===== config.mk =====
export PLATFORM = asap7
export DESIGN_NAME = uart_rx_edge_bit_sampler_flat
export DESIGN_NICKNAME = d
export VERILOG_FILES = /design/src/rtl/uart_rx_edge_bit_sampler_if.sv /design/src/rtl/uart_rx_edge_bit_sampler.sv /design/src/flat_wrapper.sv
export SDC_FILE = /design/constraint.sdc
export NUM_CORES = 1
export LEC_CHECK = 0
export ABC_AREA = 1
export BUFFER_PORTS_ARGS = -buffer_cell BUFx2_ASAP7_75t_R
export CAP_MARGIN = 10
export CORE_AREA = 1 1 14.2 7.9
export CORNER = TC
export DETAILED_ROUTE_END_ITERATION = 8
export DIE_AREA = 0 0 15.2 8.9
export PLACE_DENSITY = 0.57
export SLEW_MARGIN = 20
export SYNTH_ARGS = -nofsm -noshare
export SYNTH_HDL_FRONTEND = slang
export SYNTH_SLANG_ARGS = --single-unit
export TNS_END_PERCENT = 5

===== constraint.sdc =====
# times in ps, capacitances in fF
create_clock -name clk_based_on_prescale -period 530 [get_ports clk_based_on_prescale]
set_input_delay 79.5 -clock clk_based_on_prescale [delete_from_list [all_inputs] [get_ports clk_based_on_prescale]]
set_output_delay 79.5 -clock clk_based_on_prescale [all_outputs]
set_load 0.5 [all_outputs]

===== src/rtl/uart_rx_edge_bit_sampler_if.sv =====
// Signal bundle between the receiver FSM (master) and the oversampling
// edge/bit sampler (slave).
interface uart_rx_edge_bit_sampler_if;
  logic       RX_IN;
  logic [5:0] prescale;
  logic       edge_bit_enable;
  logic       data_sampler_enable;
  logic       rx_sync;
  logic [5:0] edge_count;
  logic [4:0] bit_count;
  logic       sampled_bit;
  logic       sample_done;
  logic       bit_done;

  modport master (
    output RX_IN, prescale, edge_bit_enable, data_sampler_enable,
    input  rx_sync, edge_count, bit_count, sampled_bit, sample_done, bit_done
  );

  modport slave (
    input  RX_IN, prescale, edge_bit_enable, data_sampler_enable,
    output rx_sync, edge_count, bit_count, sampled_bit, sample_done, bit_done
  );
endinterface


===== src/rtl/uart_rx_edge_bit_sampler.sv =====
// UART receive front end: synchronises RX_IN, counts oversampling edges and
// bit periods, and majority-votes three mid-bit samples into sampled_bit.
module uart_rx_edge_bit_sampler (
  input  logic                          clk_based_on_prescale,
  input  logic                          asy_reset,
  uart_rx_edge_bit_sampler_if.slave     bus
);

  logic       rx_s1_q, rx_s1_d;
  logic       rx_s2_q, rx_s2_d;
  logic       en_q, en_d;
  logic [5:0] prescale_q, prescale_d;
  logic [5:0] edge_count_q, edge_count_d;
  logic [4:0] bit_count_q, bit_count_d;
  logic       s0_q, s0_d;
  logic       s1_q, s1_d;
  logic       v0_q, v0_d;
  logic       v1_q, v1_d;
  logic       sampled_bit_q, sampled_bit_d;
  logic       sample_done_q, sample_done_d;

  logic       capture;
  logic [5:0] legal_p;
  logic [5:0] p_eff;
  logic [5:0] mid;
  logic       take;

  // The capture cycle must already count with the new ratio, so the
  // effective P bypasses prescale_q on that cycle.
  always_comb begin
    capture = bus.edge_bit_enable && !en_q;
    legal_p = (bus.prescale == 6'd8 || bus.prescale == 6'd16 || bus.prescale == 6'd32)
              ? bus.prescale : 6'd8;
    p_eff   = capture ? legal_p : prescale_q;
    mid     = p_eff >> 1;
    take    = bus.edge_bit_enable && bus.data_sampler_enable;
  end

  always_comb begin
    rx_s1_d       = bus.RX_IN;
    rx_s2_d       = rx_s1_q;
    en_d          = bus.edge_bit_enable;
    prescale_d    = p_eff;
    edge_count_d  = '0;
    bit_count_d   = '0;
    s0_d          = s0_q;
    s1_d          = s1_q;
    v0_d          = v0_q;
    v1_d          = v1_q;
    sampled_bit_d = sampled_bit_q;
    sample_done_d = 1'b0;

    if (bus.edge_bit_enable) begin
      if (edge_count_q == p_eff - 6'd1) begin
        edge_count_d = '0;
        bit_count_d  = (bit_count_q == 5'd31) ? bit_count_q : bit_count_q + 5'd1;
      end else begin
        edge_count_d = edge_count_q + 6'd1;
        bit_count_d  = bit_count_q;
      end
    end

    // Valid flags guarantee both early samples belong to the current bit.
    if (!bus.edge_bit_enable || edge_count_q == 6'd0) begin
      v0_d = 1'b0;
      v1_d = 1'b0;
    end

    if (take) begin
      if (edge_count_q == mid - 6'd1) begin
        s0_d = rx_s2_q;
        v0_d = 1'b1;
      end
      if (edge_count_q == mid) begin
        s1_d = rx_s2_q;
        v1_d = 1'b1;
      end
      if (edge_count_q == mid + 6'd1 && v0_q && v1_q) begin
        sampled_bit_d = (s0_q & s1_q) | (s0_q & rx_s2_q) | (s1_q & rx_s2_q);
        sample_done_d = 1'b1;
      end
    end
  end

  always_ff @(posedge clk_based_on_prescale) begin
    if (asy_reset) begin
      rx_s1_q       <= 1'b1;
      rx_s2_q       <= 1'b1;
      en_q          <= 1'b0;
      prescale_q    <= 6'd8;
      edge_count_q  <= '0;
      bit_count_q   <= '0;
      s0_q          <= 1'b1;
      s1_q          <= 1'b1;
      v0_q          <= 1'b0;
      v1_q          <= 1'b0;
      sampled_bit_q <= 1'b1;
      sample_done_q <= 1'b0;
    end else begin
      rx_s1_q       <= rx_s1_d;
      rx_s2_q       <= rx_s2_d;
      en_q          <= en_d;
      prescale_q    <= prescale_d;
      edge_count_q  <= edge_count_d;
      bit_count_q   <= bit_count_d;
      s0_q          <= s0_d;
      s1_q          <= s1_d;
      v0_q          <= v0_d;
      v1_q          <= v1_d;
      sampled_bit_q <= sampled_bit_d;
      sample_done_q <= sample_done_d;
    end
  end

  assign bus.rx_sync     = rx_s2_q;
  assign bus.edge_count  = edge_count_q;
  assign bus.bit_count   = bit_count_q;
  assign bus.sampled_bit = sampled_bit_q;
  assign bus.sample_done = sample_done_q;
  assign bus.bit_done    = bus.edge_bit_enable && (edge_count_q == prescale_q - 6'd1);

endmodule


===== src/flat_wrapper.sv =====
// flat-port wrapper written by rule: the top's interface ports become plain ports
module uart_rx_edge_bit_sampler_flat 
  (clk_based_on_prescale, asy_reset, bus_RX_IN, bus_prescale, bus_edge_bit_enable, bus_data_sampler_enable, bus_rx_sync, bus_edge_count, bus_bit_count, bus_sampled_bit, bus_sample_done, bus_bit_done);
  uart_rx_edge_bit_sampler_if bus_i ();
  input  logic clk_based_on_prescale;
  input  logic asy_reset;
  input wire logic [$bits(bus_i.RX_IN)-1:0] bus_RX_IN;
  input wire logic [$bits(bus_i.prescale)-1:0] bus_prescale;
  input wire logic [$bits(bus_i.edge_bit_enable)-1:0] bus_edge_bit_enable;
  input wire logic [$bits(bus_i.data_sampler_enable)-1:0] bus_data_sampler_enable;
  output wire logic [$bits(bus_i.rx_sync)-1:0] bus_rx_sync;
  output wire logic [$bits(bus_i.edge_count)-1:0] bus_edge_count;
  output wire logic [$bits(bus_i.bit_count)-1:0] bus_bit_count;
  output wire logic [$bits(bus_i.sampled_bit)-1:0] bus_sampled_bit;
  output wire logic [$bits(bus_i.sample_done)-1:0] bus_sample_done;
  output wire logic [$bits(bus_i.bit_done)-1:0] bus_bit_done;
  assign bus_i.RX_IN = bus_RX_IN;
  assign bus_i.prescale = bus_prescale;
  assign bus_i.edge_bit_enable = bus_edge_bit_enable;
  assign bus_i.data_sampler_enable = bus_data_sampler_enable;
  assign bus_rx_sync = bus_i.rx_sync;
  assign bus_edge_count = bus_i.edge_count;
  assign bus_bit_count = bus_i.bit_count;
  assign bus_sampled_bit = bus_i.sampled_bit;
  assign bus_sample_done = bus_i.sample_done;
  assign bus_bit_done = bus_i.bit_done;
  uart_rx_edge_bit_sampler u_core (.clk_based_on_prescale(clk_based_on_prescale), .asy_reset(asy_reset), .bus(bus_i));
endmodule

# Word level (Yosys, flattened, before mapping)
# Cells that the tools add are included.
# W data, S select, Z words.
# classes
n_addsub	6
eq_ne	9
muxes	9
n_bitwise	8
n_reduce_logical	18
# ops
cell	count
$eq A6 B6 Y1	4
$mux W6	2
$sub A6 B1 Y6 const B	2
$reduce_and A2 Y1	4
$mux W1	7
$add A5 B1 Y6 const B	1
$add A6 B1 Y6 const B	1
$eq A6 B4 Y1 const B	1
$eq A6 B5 Y1	1
$eq A6 B5 Y1 const B	1
$eq A6 B6 Y1 const B	1
$logic_not A6 Y1	1
$sub A5 B1 Y6 const B	1
$add A5 B1 Y5 const B	1
$eq A5 B5 Y1 const B	1
$logic_and A1 B1 Y1	5
$reduce_or A2 Y1	2
$and A1 B1 Y1	3
$logic_or A1 B1 Y1	3
$not A1 Y1	3
$reduce_or A3 Y1	1
$logic_not A1 Y1	2
$or A1 B1 Y1	2
# word_totals
reg_bits	26
inputBits	11
output_inout_bits	15
word_cells	62

# Logic depth before layout (Yosys ltp)
# Gate-level depths: netlist of run 1.
# depth
ltp_word	10
mapped_depth	13
depth_no_buf	12

# Worst setup path before layout of run 1
# Ideal clock, no wire load.
# synth_path
path_type	input port to flip-flop
startpoint	input bus_edge_bit_enable
endpoint	register u_core.edge_count_q[3], in the netlist u_core.bus.edge_count[3]
setup_time_ps	20.2
arrival_time_ps	332.6
required_ps	509.8
setup_slack_ps	177.3
cell_stages	11
n_path_buf	2
cell_sequence	BUFx6f > NAND2x2 > NOR2x1 > AO21x1 > BUFx6f > XOR2x2 > XNOR2x1 > NAND2x2 > NOR2x2 > NOR2x2 > AND3x2
# synth_via
elab_chain_cells	5
word_cells_on_any_way	6
classes_between	1 x add/sub; 1 x eq/ne; 1 x mux; 1 x bitwise; 2 x reduce/logical
# synth_lines
element	line	source
from (decl)	flat_wrapper.sv:9	input wire logic [$bits(bus_i.edge_bit_enable)-1:0] bus_edge_bit_enable;
$logic_and A1 B1 Y1	uart_rx_edge_bit_sampler.sv:31	capture = bus.edge_bit_enable && !en_q;
$mux W6	uart_rx_edge_bit_sampler.sv:34	p_eff = capture ? legal_p : prescale_q;
$sub A6 B1 Y6	uart_rx_edge_bit_sampler.sv:54	if (edge_count_q == p_eff - 6'd1) begin
$eq A6 B6 Y1	uart_rx_edge_bit_sampler.sv:54	
$reduce_or A3 Y1 (no line) *	-	
to (signal assigned)	uart_rx_edge_bit_sampler.sv:104	edge_count_q <= edge_count_d;
to (decl)	uart_rx_edge_bit_sampler.sv:13	logic [5:0] edge_count_q, edge_count_d;
# Every way passes the cells marked *; elsewhere a longest branch is shown, timed or not.
# A chain may end at the register's enable or synchronous reset.

# Worst setup path in the final report of run 1
# layout_path
startpoint	register u_core.prescale_q[0]
endpoint	output bus_bit_done
# layout_via
elab_chain_cells	3
# layout_lines
element	line	source
from (decl)	uart_rx_edge_bit_sampler.sv:12	logic [5:0] prescale_q, prescale_d;
from (signal assigned)	uart_rx_edge_bit_sampler.sv:103	prescale_q <= prescale_d;
$sub A6 B1 Y6	uart_rx_edge_bit_sampler.sv:120	assign bus.bit_done = bus.edge_bit_enable && (edge_count_q == prescale_q - 6'd1);
$eq A6 B6 Y1	uart_rx_edge_bit_sampler.sv:120	
$logic_and A1 B1 Y1	uart_rx_edge_bit_sampler.sv:120	
to (decl)	flat_wrapper.sv:16	output wire logic [$bits(bus_i.bit_done)-1:0] bus_bit_done;
# No other way between the ends.

==> impl_results.md, run 1 <==
* Result of the run: finished, final reports clean
* Cell with the most instances after synthesis: INVx1_ASAP7_75t_R
* Synth-to-layout area growth at 10.4%
* Total wirelength of the detailed-routed design at 593 um
* FF-to-FF path depth at 9
* Maximum capacitance violations at 0
* Initial core utilization at 33.9%
* Avg Inst Size Synth at 0.118 um2
* Worst slew margin relative to its limit at 71.6%
* Number of optimization iterations in the first detailed-route pass at 2
* M3 wire length at 207 um
* Via density per instance at 6.22
* Hold-critical path depth at 2
* Clock sink total at 26
* Element type at the critical path start: flop
* Drt wl/cell at 1.81 um
* Leakage power of the design at 31.5 nW
* Number of global-route vias before repair at 1833
* Post-synthesis cell type count at 28
* Post-route M2 wirelength at 330 um
* Cts hold-fix bufs at 0
* Final weighted congestion of routability-driven global placement at 0.540
* Largest net degree at the start of global routing at 15
* Iteration-0 DRC count of the detailed router at 64
* Setup-failing EPs final at 0
* Width of the die at 15.2 um
* Die Span Y at 8.90 um
* Final Hold Vio Count at 0
* Ys flop type: DFFHQNx1_ASAP7_75t_R
* CP Class: reg2out
* Cell area after synthesis at 30.0 um2
* Post-DP HPWL at 497 um
* Category of the worst setup path capture point: primary output
* Global-route total usage across every layer at 5.73%
* DRC Markers at 0
* Clock Tree Buf Depth at 2
* Synth top area cells: DFFHQNx1_ASAP7_75t_R 25%, XOR2x2_ASAP7_75t_R 9.6%, NAND2x1_ASAP7_75t_R 9.3%
* Floorplan die area at 135 um2
* Final max-slew violation count at 0
* Path category of the worst min-delay check: in2reg
* Final Net Count at 289
* Non-filler instance count after layout at 327
* Peak supply drop at 1.01 mV
* Worst Path Arrival at 310 ps
* Maximum achievable frequency at 2.57 GHz
* Number of rows created at floorplan at 25
* Cells after synthesis at 254
* Worst r2r dst: u_core.bus.edge_count[4]$_SDFF_PP0_
* Clk pin slew, worst setup/hold paths at 29 ps
* Worst Clk Skew at 3.22 ps
* Worst-Margin Slew at 91.0 ps
* Tot Pwr at 0.107 mW
* Share of layout cells above drive strength 1 at 30.0%
* Sum of M4 wire segment lengths after detailed routing at 42 um
* Area share of fa/ha/maj cells after synthesis at 0.437%
* Worst Min Path Start: asy_reset
* Tightest hold margin at 40.4 ps
* FF-to-FF Start: u_core.en_q$_SDFF_PP0_
* Ys Warns at 1
* Total inserted antenna cells at 0
* H-tree depth at 1
* Register-to-register path setup slack at 174 ps
* Cells resized by post-CTS repair at 0
* Dpl cell area at 32.7 um2
* Worst path slowest cell: DFFHQNx1_ASAP7_75t_R
* Core Area at 88.6 um2
* Fraction of the mapped netlist area in simple logic gates at 38.2%
* Peak fanout along the critical path at 5
* Setup repair after global routing missed its margin: no
* Part of the Yosys area used for sequential elements at 25.3%
* Cell accounting for the most synthesized area: DFFHQNx1_ASAP7_75t_R
* Wire length of the first global-routing pass at 950 um
* Clk Tree Root Cell: BUFx4_ASAP7_75t_R
* Fillcell total at 449
* Portion of the clock cycle consumed by the worst path in the final layout at 73.6%
* Number of nets produced by synthesis at 265
* Worst Hold Path EP: u_core.v1_q$_SDFF_PP0_
* Delay of the slowest cell on the worst path at 75 ps
* CTS Buf Count at 3
* Post-route standard cell area excluding fillers at 33.1 um2
* Clock latency on the worst-skew pair at 57 ps
* CTS tree: built
* Cell type group with the largest total delay on the critical path: simple AND/OR/NAND/NOR gates
* Final TNS setup at 0 ps
* Inst Count DP at 323
* Xor-xnor portion of the synthesized cell area at 11.3%
* Final ANT Viol Nets at 0
* Fraction of synthesized cell area taken by the top area cell type at 25.3%
* Compound-cell area share of the yosys netlist at 16.8%
* Worst-path cell chain: NAND3x1, NOR2x1, XOR2x2, OR2x2, AND5x1, BUFx2
* Fraction of registers with async set or reset after synthesis at 0%
* Leading cell types by count after synthesis: 38 x INVx1_ASAP7_75t_R, 32 x NAND2x1_ASAP7_75t_R, 26 x DFFHQNx1_ASAP7_75t_R, 26 x NOR2x1_ASAP7_75t_R, 18 x XOR2x2_ASAP7_75t_R
* Final min period at 390 ps
* Ports placed on the boundary at 26
* Power per cell area at 3240 mW/mm2
* Count of port buffers added during placement at 25
* GR Overflow Total at 0
* Dominant combinational cell family by area after synthesis: simple AND/OR/NAND/NOR gates
* Vias after detailed routing at 2034
* Critical path data required time at 451 ps
* Number of synthesized register bits at 26
* Number of setup buffers added after CTS at 0
* Buffers & Inverters on Critical Path at 1
==> layer usage <==
layer	share of wire [%]	up-vias	GRT usage [%]
M7	0	-	0
M6	0	0	0
M5	2.0	0	1.21
M4	7.1	16	1.77
M3	35	80	7.98
M2	56	1095	17.1
M1	-	843	-
==> cells in the final DEF (no fill, tap or decap) <==
cell	instances
AND5x1_ASAP7_75t_R	1
INVx1_ASAP7_75t_R	38
NAND3x1_ASAP7_75t_R	14
NOR2x2_ASAP7_75t_R	3
AOI211x1_ASAP7_75t_R	1
BUFx2_ASAP7_75t_R	25
NAND2x2_ASAP7_75t_R	2
NAND2x1_ASAP7_75t_R	32
OR2x2_ASAP7_75t_R	4
OAI21x1_ASAP7_75t_R	16
AND3x2_ASAP7_75t_R	4
NOR2x1_ASAP7_75t_R	26
DFFHQNx1_ASAP7_75t_R	26
BUFx4f_ASAP7_75t_R	1
AOI21x1_ASAP7_75t_R	17
XOR2x2_ASAP7_75t_R	18
AND3x1_ASAP7_75t_R	9
XNOR2x1_ASAP7_75t_R	1
OR4x1_ASAP7_75t_R	1
OR3x1_ASAP7_75t_R	2
BUFx4_ASAP7_75t_R	3
XNOR2x2_ASAP7_75t_R	2
AND4x1_ASAP7_75t_R	2
AND2x4_ASAP7_75t_R	1
AND2x2_ASAP7_75t_R	13
INVx2_ASAP7_75t_R	3
MAJx2_ASAP7_75t_R	1
AO21x1_ASAP7_75t_R	8
OA21x2_ASAP7_75t_R	3
==> through the flow <==
step	util [%]	setup WS [ps]
global placement	36.9	143
CTS	37.4	138
floorplan	-	177
global route	37.4	128
detailed placement	36.9	138
finish	37.4	140
==> logic make-up (layout without fill, tap and decap cells) <==
group,count (synthesis),after routing
fa+ha+maj,1,1
compound gates,45,45
flops,26,26
xor+xnor,21,21
simple gates,114,114
buf+inv,47,70
==> report_power, final <==
part           switching [mW]  leakage [nW]  total, mW  internal (mW)
sequential           0.000922          5.68     0.0592         0.0583
clock                  0.0188         0.495     0.0326         0.0138
combinational         0.00943          25.3     0.0155        0.00605
total                  0.0292          31.5      0.107         0.0781
==> how the worst max path moves through the flow <==
| stage | startpoint | end | slack (ps) | depth (start not counted) |
|---|---|---|---|---|
| 2_1_floorplan | bus_edge_bit_enable | u_core.bus.edge_count[3]$_SDFF_PP0_ | 177 | 11 |
| 3_3_place_gp | bus_edge_bit_enable | u_core.bus.edge_count[1]$_SDFF_PP0_ | 143 | 10 |
| 3_5_place_dp | bus_edge_bit_enable | u_core.bus.edge_count[1]$_SDFF_PP0_ | 138 | 10 |
| 4_1_cts | u_core.prescale_q[1]$_SDFF_PP0_ | bus_bit_done | 138 | 6 |
| 5_1_grt | u_core.prescale_q[0]$_SDFF_PP0_ | bus_bit_done | 128 | 6 |
| 6_report | u_core.prescale_q[0]$_SDFF_PP0_ | bus_bit_done | 140 | 6 |
==> cell type report <==
| class | instances | area (um2) | share of cell area (%) |
|---|---|---|---|
| Multi-Input combinational cell | 181 | 20.0 | 60.4 |
| Sequential cell | 26 | 7.58 | 22.9 |
| Inverter | 41 | 1.84 | 5.54 |
| Timing Repair Buffer | 25 | 1.82 | 5.50 |
| Tap cell | 50 | 1.46 | 4.40 |
| Clock buffer | 4 | 0.423 | 1.28 |
Power figures use the tool's default switching activity.
==> run 2, diff against run 1 <==
Settings changed: PLACE_DENSITY 0.57 to 0.58.
Clock period 530 ps to 320 ps, I/O delays scaled along.
==> impl_results.md, run 2 (synthesis results as in run 1) <==
* Result of the run: finished with violations (was finished, final reports clean)
* Violations in the final reports: setup timing
* Critical path data required time at 272 ps (was 451 ps)
* Synth-to-layout area growth at 20.1% (was 10.4%)
* Floorplan die area at 135 um2 (unchanged)
* CTS Buf Count at 3 (unchanged)
* Clk Tree Root Cell: BUFx4_ASAP7_75t_R (unchanged)
* Wire length of the first global-routing pass at 942 um (was 950 um)
* Number of global-route vias before repair at 2010 (was 1833)
* Global-route total usage across every layer at 5.56% (was 5.73%)
* Core Area at 88.6 um2 (unchanged)
* CTS tree: built (unchanged)
* GR Overflow Total at 0 (unchanged)
* Crit path setup slack, layout at -27.5 ps (was 140 ps)
* Number of optimization iterations in the first detailed-route pass at 3 (was 2)
* Ports placed on the boundary at 26 (unchanged)
* Leakage power of the design at 37.4 nW (was 31.5 nW)
* Clk pin slew, worst setup/hold paths at 30 ps (was 29 ps)
* Die Span Y at 8.90 um (unchanged)
* Count of port buffers added during placement at 25 (unchanged)
* Element type at the critical path start: flop (unchanged)
* Final weighted congestion of routability-driven global placement at 0.532 (was 0.540)
* Portion of the clock cycle consumed by the worst path in the final layout at 109%
* Largest net degree at the start of global routing at 15 (unchanged)
* Clock sink total at 26 (unchanged)
* Final min period at 347 ps
* Worst Clk Skew at 2.98 ps (was 3.22 ps)
* Iteration-0 DRC count of the detailed router at 40 (was 64)
* Worst slew margin relative to its limit at 74.6% (was 71.6%)
* Maximum achievable frequency at 2.88 GHz
* Final max-slew violation count at 0 (unchanged)
* Fillcell total at 456 (was 449)
* Maximum capacitance violations at 0 (unchanged)
* Most frequent cells in the layout: 37 x INVx1_ASAP7_75t_R, 31 x NAND2x1_ASAP7_75t_R, 28 x BUFx3_ASAP7_75t_R (was 38 x INVx1_ASAP7_75t_R, 32 x NAND2x1_ASAP7_75t_R, 26 x NOR2x1_ASAP7_75t_R, 26 x DFFHQNx1_ASAP7_75t_R, 25 x BUFx2_ASAP7_75t_R)
* CP Class: reg2out (unchanged)
* Path category of the worst min-delay check: in2reg (unchanged)
* Initial core utilization at 33.9% (unchanged)
* Post-DP HPWL at 504 um (was 497 um)
* Clock Tree Buf Depth at 2 (unchanged)
* Area used by multi-input combinational logic at 20.3 um2 (was 20.0 um2)
* Area used by sequential logic in the layout at 7.58 um2 (unchanged)
* Power per cell area at 5010 mW/mm2 (was 3240 mW/mm2)
* Final ANT Viol Nets at 0 (unchanged)
* Tot Pwr at 0.180 mW (was 0.107 mW)
* Total wirelength of the detailed-routed design at 582 um (was 593 um)
* Most common cell after layout, fill and taps aside: INVx1_ASAP7_75t_R (unchanged)
* Setup-failing EPs final at 8 (was 0)
* Share of layout cells above drive strength 1 at 37.6% (was 30.0%)
* H-tree depth at 1 (unchanged)
* Worst Path Arrival at 299 ps (was 310 ps)
* Final Net Count at 318 (was 289)
* Drt wl/cell at 1.63 um (was 1.81 um)
* Via density per instance at 6.05 (was 6.22)
* Peak fanout along the critical path at 4 (was 5)
* Tightest hold margin at 8.61 ps (was 40.4 ps)
* Clock latency on the worst-skew pair at 55 ps (was 57 ps)
* Final Hold Vio Count at 0 (unchanged)
* Category of the worst setup path capture point: primary output (unchanged)
* Peak supply drop at 1.59 mV (was 1.01 mV)
* Worst-Margin Slew at 81.1 ps (was 91.0 ps)
* Width of the die at 15.2 um (unchanged)
* Number of rows created at floorplan at 25 (unchanged)
* DRC Markers at 0 (unchanged)
* Vias after detailed routing at 2154 (was 2034)
* Total inserted antenna cells at 0 (unchanged)
* Final TNS setup at -72.4 ps (was 0 ps)
* Setup repair after global routing missed its margin: yes (was no)
-- run 2: changes by cell type in the layout (fill, tap and decap cells not counted) --
cell	change
AND5x1_ASAP7_75t_R	-1
AND5x2_ASAP7_75t_R	+1
BUFx2_ASAP7_75t_R	-1
BUFx3_ASAP7_75t_R	+28
BUFx6f_ASAP7_75t_R	+2
INVx1_ASAP7_75t_R	-1
INVx2_ASAP7_75t_R	+1
NAND2x1_ASAP7_75t_R	-1
NAND2x2_ASAP7_75t_R	+1
-- run 2: final cells by class --
type / count / area share (%)
multi-input combinational: 181 / 56.2
sequential: 26 / 21.0
timing repair buffer: 54 / 12.5
inverter: 41 / 5.14
tap: 50 / 4.04
clock buffer: 4 / 1.17
-- run 2: report_power, final --
| group | switching, mW | leakage [nW] | internal [mW] |
|---|---|---|---|
| logic | 0.0165 | 31.2 | 0.0125 |
| registers | 0.00122 | 5.68 | 0.0965 |
| clock network | 0.0309 | 0.495 | 0.0229 |
-- run 2: repair_timing --
item,in CTS,in global routing
gates resized for setup,3,2
pin swaps,11,7
setup buffers,4,0
hold buffers,0,0
setup endpoints to repair,6,16
-- run 2: path summary, 6_finish.rpt --
kind / from / endpoint / slack (ps) / cells past startpoint
max: u_core.prescale_q[1]$_SDFF_PP0_ / bus_bit_done / -27 / 7
min: asy_reset / u_core.v1_q$_SDFF_PP0_ / 9 / 2
max reg2reg: u_core.prescale_q[1]$_SDFF_PP0_ / u_core.bus.edge_count[1]$_SDFF_PP0_ / -9 / 12
min reg2reg: u_core.rx_s1_q$_SDFF_PP1_ / u_core.bus.rx_sync$_SDFF_PP1_ / 46 / 1
-- run 2: layer usage --
metal / global-route usage [%] / up-vias / wire length (um)
M1: - / 901 / -
M2: 15.4 / 1133 / 291
M3: 8.67 / 102 / 217
M4: 1.94 / 18 / 60
M5: 1.05 / 0 / 13
M6: 0 / 0 / 0
M7: 0 / - / 0
-- run 2: critical path, stage by stage (launching register included) --
cell                  delay, ps
DFFHQNx1_ASAP7_75t_R         71
NAND3x1_ASAP7_75t_R          27
BUFx3_ASAP7_75t_R            26
NOR2x1_ASAP7_75t_R           11
XOR2x2_ASAP7_75t_R           37
OR2x2_ASAP7_75t_R            20
AND5x2_ASAP7_75t_R           32
BUFx3_ASAP7_75t_R            18
-- run 2: metrics by stage --
stage / util, % / setup slack [ps] / cells / cell area, um2
6_report: 40.7 / -27.5 / 356 / 36.1
5_1_grt: 40.7 / -35.8 / 356 / 36.1
4_1_cts: 40.6 / -27.0 / 356 / 36.0
3_5_place_dp: 39.5 / -2.09 / 348 / 35.0
3_3_place_gp: 39.5 / 1.23 / 348 / 35.0
2_1_floorplan: - / -6.18 / 254 / 30.0
==> run 3, diff against run 2 <==
Settings changed: CORE_AREA 1 1 14.2 7.9 to 1 1 11.8 6.7, DIE_AREA 0 0 15.2 8.9 to 0 0 12.8 7.7, PLACE_DENSITY 0.58 to 0.79.
==> impl_results.md, run 3 (synthesis results as in run 1) <==
* FF-to-FF Start: u_core.prescale_q[1]$_SDFF_PP0_ (unchanged)
* Final Hold Vio Count at 0 (unchanged)
* Most frequent cells in the layout: 37 x INVx1_ASAP7_75t_R, 31 x NAND2x1_ASAP7_75t_R, 27 x BUFx3_ASAP7_75t_R (was 37 x INVx1_ASAP7_75t_R, 31 x NAND2x1_ASAP7_75t_R, 28 x BUFx3_ASAP7_75t_R)
* Ports placed on the boundary at 26 (unchanged)
* Initial core utilization at 51.7% (was 33.9%)
* Worst-path cell chain: NAND3x1, BUFx3, NOR2x1, XOR2x2, OR2x2, AND5x1, BUFx3 (was NAND3x1, BUFx3, NOR2x1, XOR2x2, OR2x2, AND5x2, BUFx3)
* Clk pin slew, worst setup/hold paths at 29 ps (was 30 ps)
* Hold-critical path depth at 2 (unchanged)
* Count of port buffers added during placement at 25 (unchanged)
* Final max-slew violation count at 0 (unchanged)
* CP Class: reg2out (unchanged)
* Portion of the clock cycle consumed by the worst path in the final layout at 107% (was 109%)
* Peak supply drop at 2.62 mV (was 1.59 mV)
* Setup-failing EPs final at 5 (was 8)
* Register-to-register path setup slack at -2 ps (was -9 ps)
* Clock Tree Buf Depth at 2 (unchanged)
* Clock latency on the worst-skew pair at 55 ps (about the same)
* Final TNS setup at -30.4 ps (was -72.4 ps)
* Worst r2r dst: u_core.bus.edge_count[2]$_SDFF_PP0_ (was u_core.bus.edge_count[1]$_SDFF_PP0_)
* Switching power share of the total at 27.5% (was 26.9%)
* Tightest hold margin at 11.2 ps (was 8.61 ps)
* Path category of the worst min-delay check: in2reg (unchanged)
* Final ANT Viol Nets at 0 (unchanged)
* Largest net degree at the start of global routing at 16 (was 15)
* Via density per instance at 6.21 (was 6.05)
* Worst Hold Path EP: u_core.v1_q$_SDFF_PP0_ (unchanged)
* Width of the die at 12.8 um (was 15.2 um)
* Wire length of the first global-routing pass at 918 um (was 942 um)
* Cts hold-fix bufs at 0 (unchanged)
* Highest routed metal layer: M5 (unchanged)
* Peak fanout along the critical path at 3 (was 4)
* Sum of M4 wire segment lengths after detailed routing at 63 um (was 60 um)
* Worst slew margin relative to its limit at 75.5% (was 74.6%)
* Vias after detailed routing at 2137 (was 2154)
* Power per cell area at 4990 mW/mm2 (was 5010 mW/mm2)
* Internal power consumption at 0.128 mW (was 0.132 mW)
* Cell type group with the largest total delay on the critical path: simple AND/OR/NAND/NOR gates (unchanged)
* Most common cell after layout, fill and taps aside: INVx1_ASAP7_75t_R (unchanged)
* Clk Tree Root Cell: BUFx4_ASAP7_75t_R (unchanged)
* Element type at the critical path start: flop (unchanged)
* Worst Path Arrival at 296 ps (was 299 ps)
* Core Area at 58.0 um2 (was 88.6 um2)
* CTS Buf Count at 3 (unchanged)
* H-tree depth at 1 (unchanged)
* Crit path setup slack, layout at -23.9 ps (was -27.5 ps)
* Dpl cell area at 34.7 um2 (was 35.0 um2)
* Clock sink total at 26 (unchanged)
* Number of global-route vias before repair at 2015 (was 2010)
* Post-DP HPWL at 489 um (was 504 um)
* Combinational share of power at 16.7% (was 16.1%)
* Worst-Margin Slew at 78.5 ps (was 81.1 ps)
* Worst Clk Skew at 3.36 ps (was 2.98 ps)
* Worst Min Path Start: asy_reset (unchanged)
* Post-route standard cell area excluding fillers at 35.3 um2 (was 36.1 um2)
* Synth-to-layout area growth at 17.7% (was 20.1%)
* Leakage power of the design at 36.6 nW (was 37.4 nW)
* M3 wire length at 228 um (was 217 um)
* Number of rows created at floorplan at 20 (was 25)
* Total inserted antenna cells at 0 (unchanged)
* GR Overflow Total at 0 (unchanged)
* Most frequent cell on the critical path: BUFx3_ASAP7_75t_R (unchanged)
* Post-route M2 wirelength at 255 um (was 291 um)
* Final weighted congestion of routability-driven global placement at 0.570 (was 0.532)
* Floorplan die area at 98.6 um2 (was 135 um2)
* Tot Pwr at 0.176 mW (was 0.180 mW)
* Total wirelength of the detailed-routed design at 559 um (was 582 um)
* Final Net Count at 316 (was 318)
* Global-route total usage across every layer at 7.29% (was 5.56%)
* Category of the worst setup path capture point: primary output (unchanged)
* Violations in the final reports: setup timing (unchanged)
* Delay of the slowest cell on the worst path at 67 ps (was 71 ps)
* Maximum achievable frequency at 2.91 GHz (was 2.88 GHz)
* Portion of total power attributed to the clock network at 27.8% (was 29.8%)
* Worst path slowest cell: DFFHQNx1_ASAP7_75t_R (unchanged)
* Switching power total at 0.0485 mW (was 0.0486 mW)
* CTS tree: built (unchanged)
* Sequential fraction of design power at 55.5% (was 54.2%)
* DRC Markers at 0 (unchanged)
* Number of optimization iterations in the first detailed-route pass at 4 (was 3)
* Drt wl/cell at 1.63 um (about the same)
* Die Span Y at 7.70 um (was 8.90 um)
* Critical path data required time at 272 ps (about the same)
* Result of the run: finished with violations (unchanged)
* Maximum capacitance violations at 0 (unchanged)
* Final min period at 344 ps (was 347 ps)
* Buffers & Inverters on Critical Path at 2 (unchanged)
* Iteration-0 DRC count of the detailed router at 12 (was 40)
* Setup Slack @ Placement at -3.20 ps (was -2.09 ps)
* FF-to-FF path depth at 11 (was 12)
* Setup repair after global routing missed its margin: yes (unchanged)
* Share of layout cells above drive strength 1 at 37.2% (was 37.6%)
[run 3: stage by stage]
step | instances | util (%)
floorplan | 254 | -
global placement | 338 | 59.7
detailed placement | 338 | 59.7
CTS | 344 | 60.8
global route | 344 | 60.9
finish | 344 | 60.9
[run 3: routing by layer]
metal	track usage, %	up-vias
M7	0	-
M4	2.31	15
M1	-	897
M6	0	0
M2	19.5	1123
M5	1.27	0
M3	12.5	102
[run 3: area by class of cell]
class                      count  area, um2
timing repair buffer          52       4.26
inverter                      41       1.85
tap                           40       1.17
multi-input combinational    181       20.1
clock buffer                   3      0.306
clock inverter                 1     0.0729
sequential                    26       7.58
fill                         325       22.7
[run 3: how the worst max path moves through the flow]
| stage | startpoint | end | slack, ps | cells past startpoint |
|---|---|---|---|---|
| floorplan | u_core.en_q$_SDFF_PP0_ | u_core.bus.edge_count[3]$_SDFF_PP0_ | -6 | 10 |
| global placement | bus_edge_bit_enable | u_core.bus.edge_count[3]$_SDFF_PP0_ | 2 | 10 |
| detailed placement | u_core.en_q$_SDFF_PP0_ | u_core.bus.edge_count[2]$_SDFF_PP0_ | -3 | 11 |
| CTS | u_core.prescale_q[0]$_SDFF_PP0_ | bus_bit_done | -23 | 7 |
| global route | u_core.prescale_q[0]$_SDFF_PP0_ | bus_bit_done | -33 | 7 |
| finish | u_core.prescale_q[0]$_SDFF_PP0_ | bus_bit_done | -24 | 7 |
[run 3: power groups by stage]
stage	Clock [mW]	Sequential, mW	Combinational, mW
2_1_floorplan	0	0.101	0.0219
3_3_place_gp	0	0.102	0.0286
3_5_place_dp	0	0.102	0.0290
4_1_cts	0.0496	0.0977	0.0290
5_1_grt	0.0522	0.0978	0.0307
6_report	0.0490	0.0977	0.0294
[run 3: repair_timing]
item                       4_1_cts  5_1_grt
gates resized for setup          2        2
setup buffers                    2        0
setup endpoints to repair        5       16
pin swaps                        7        7
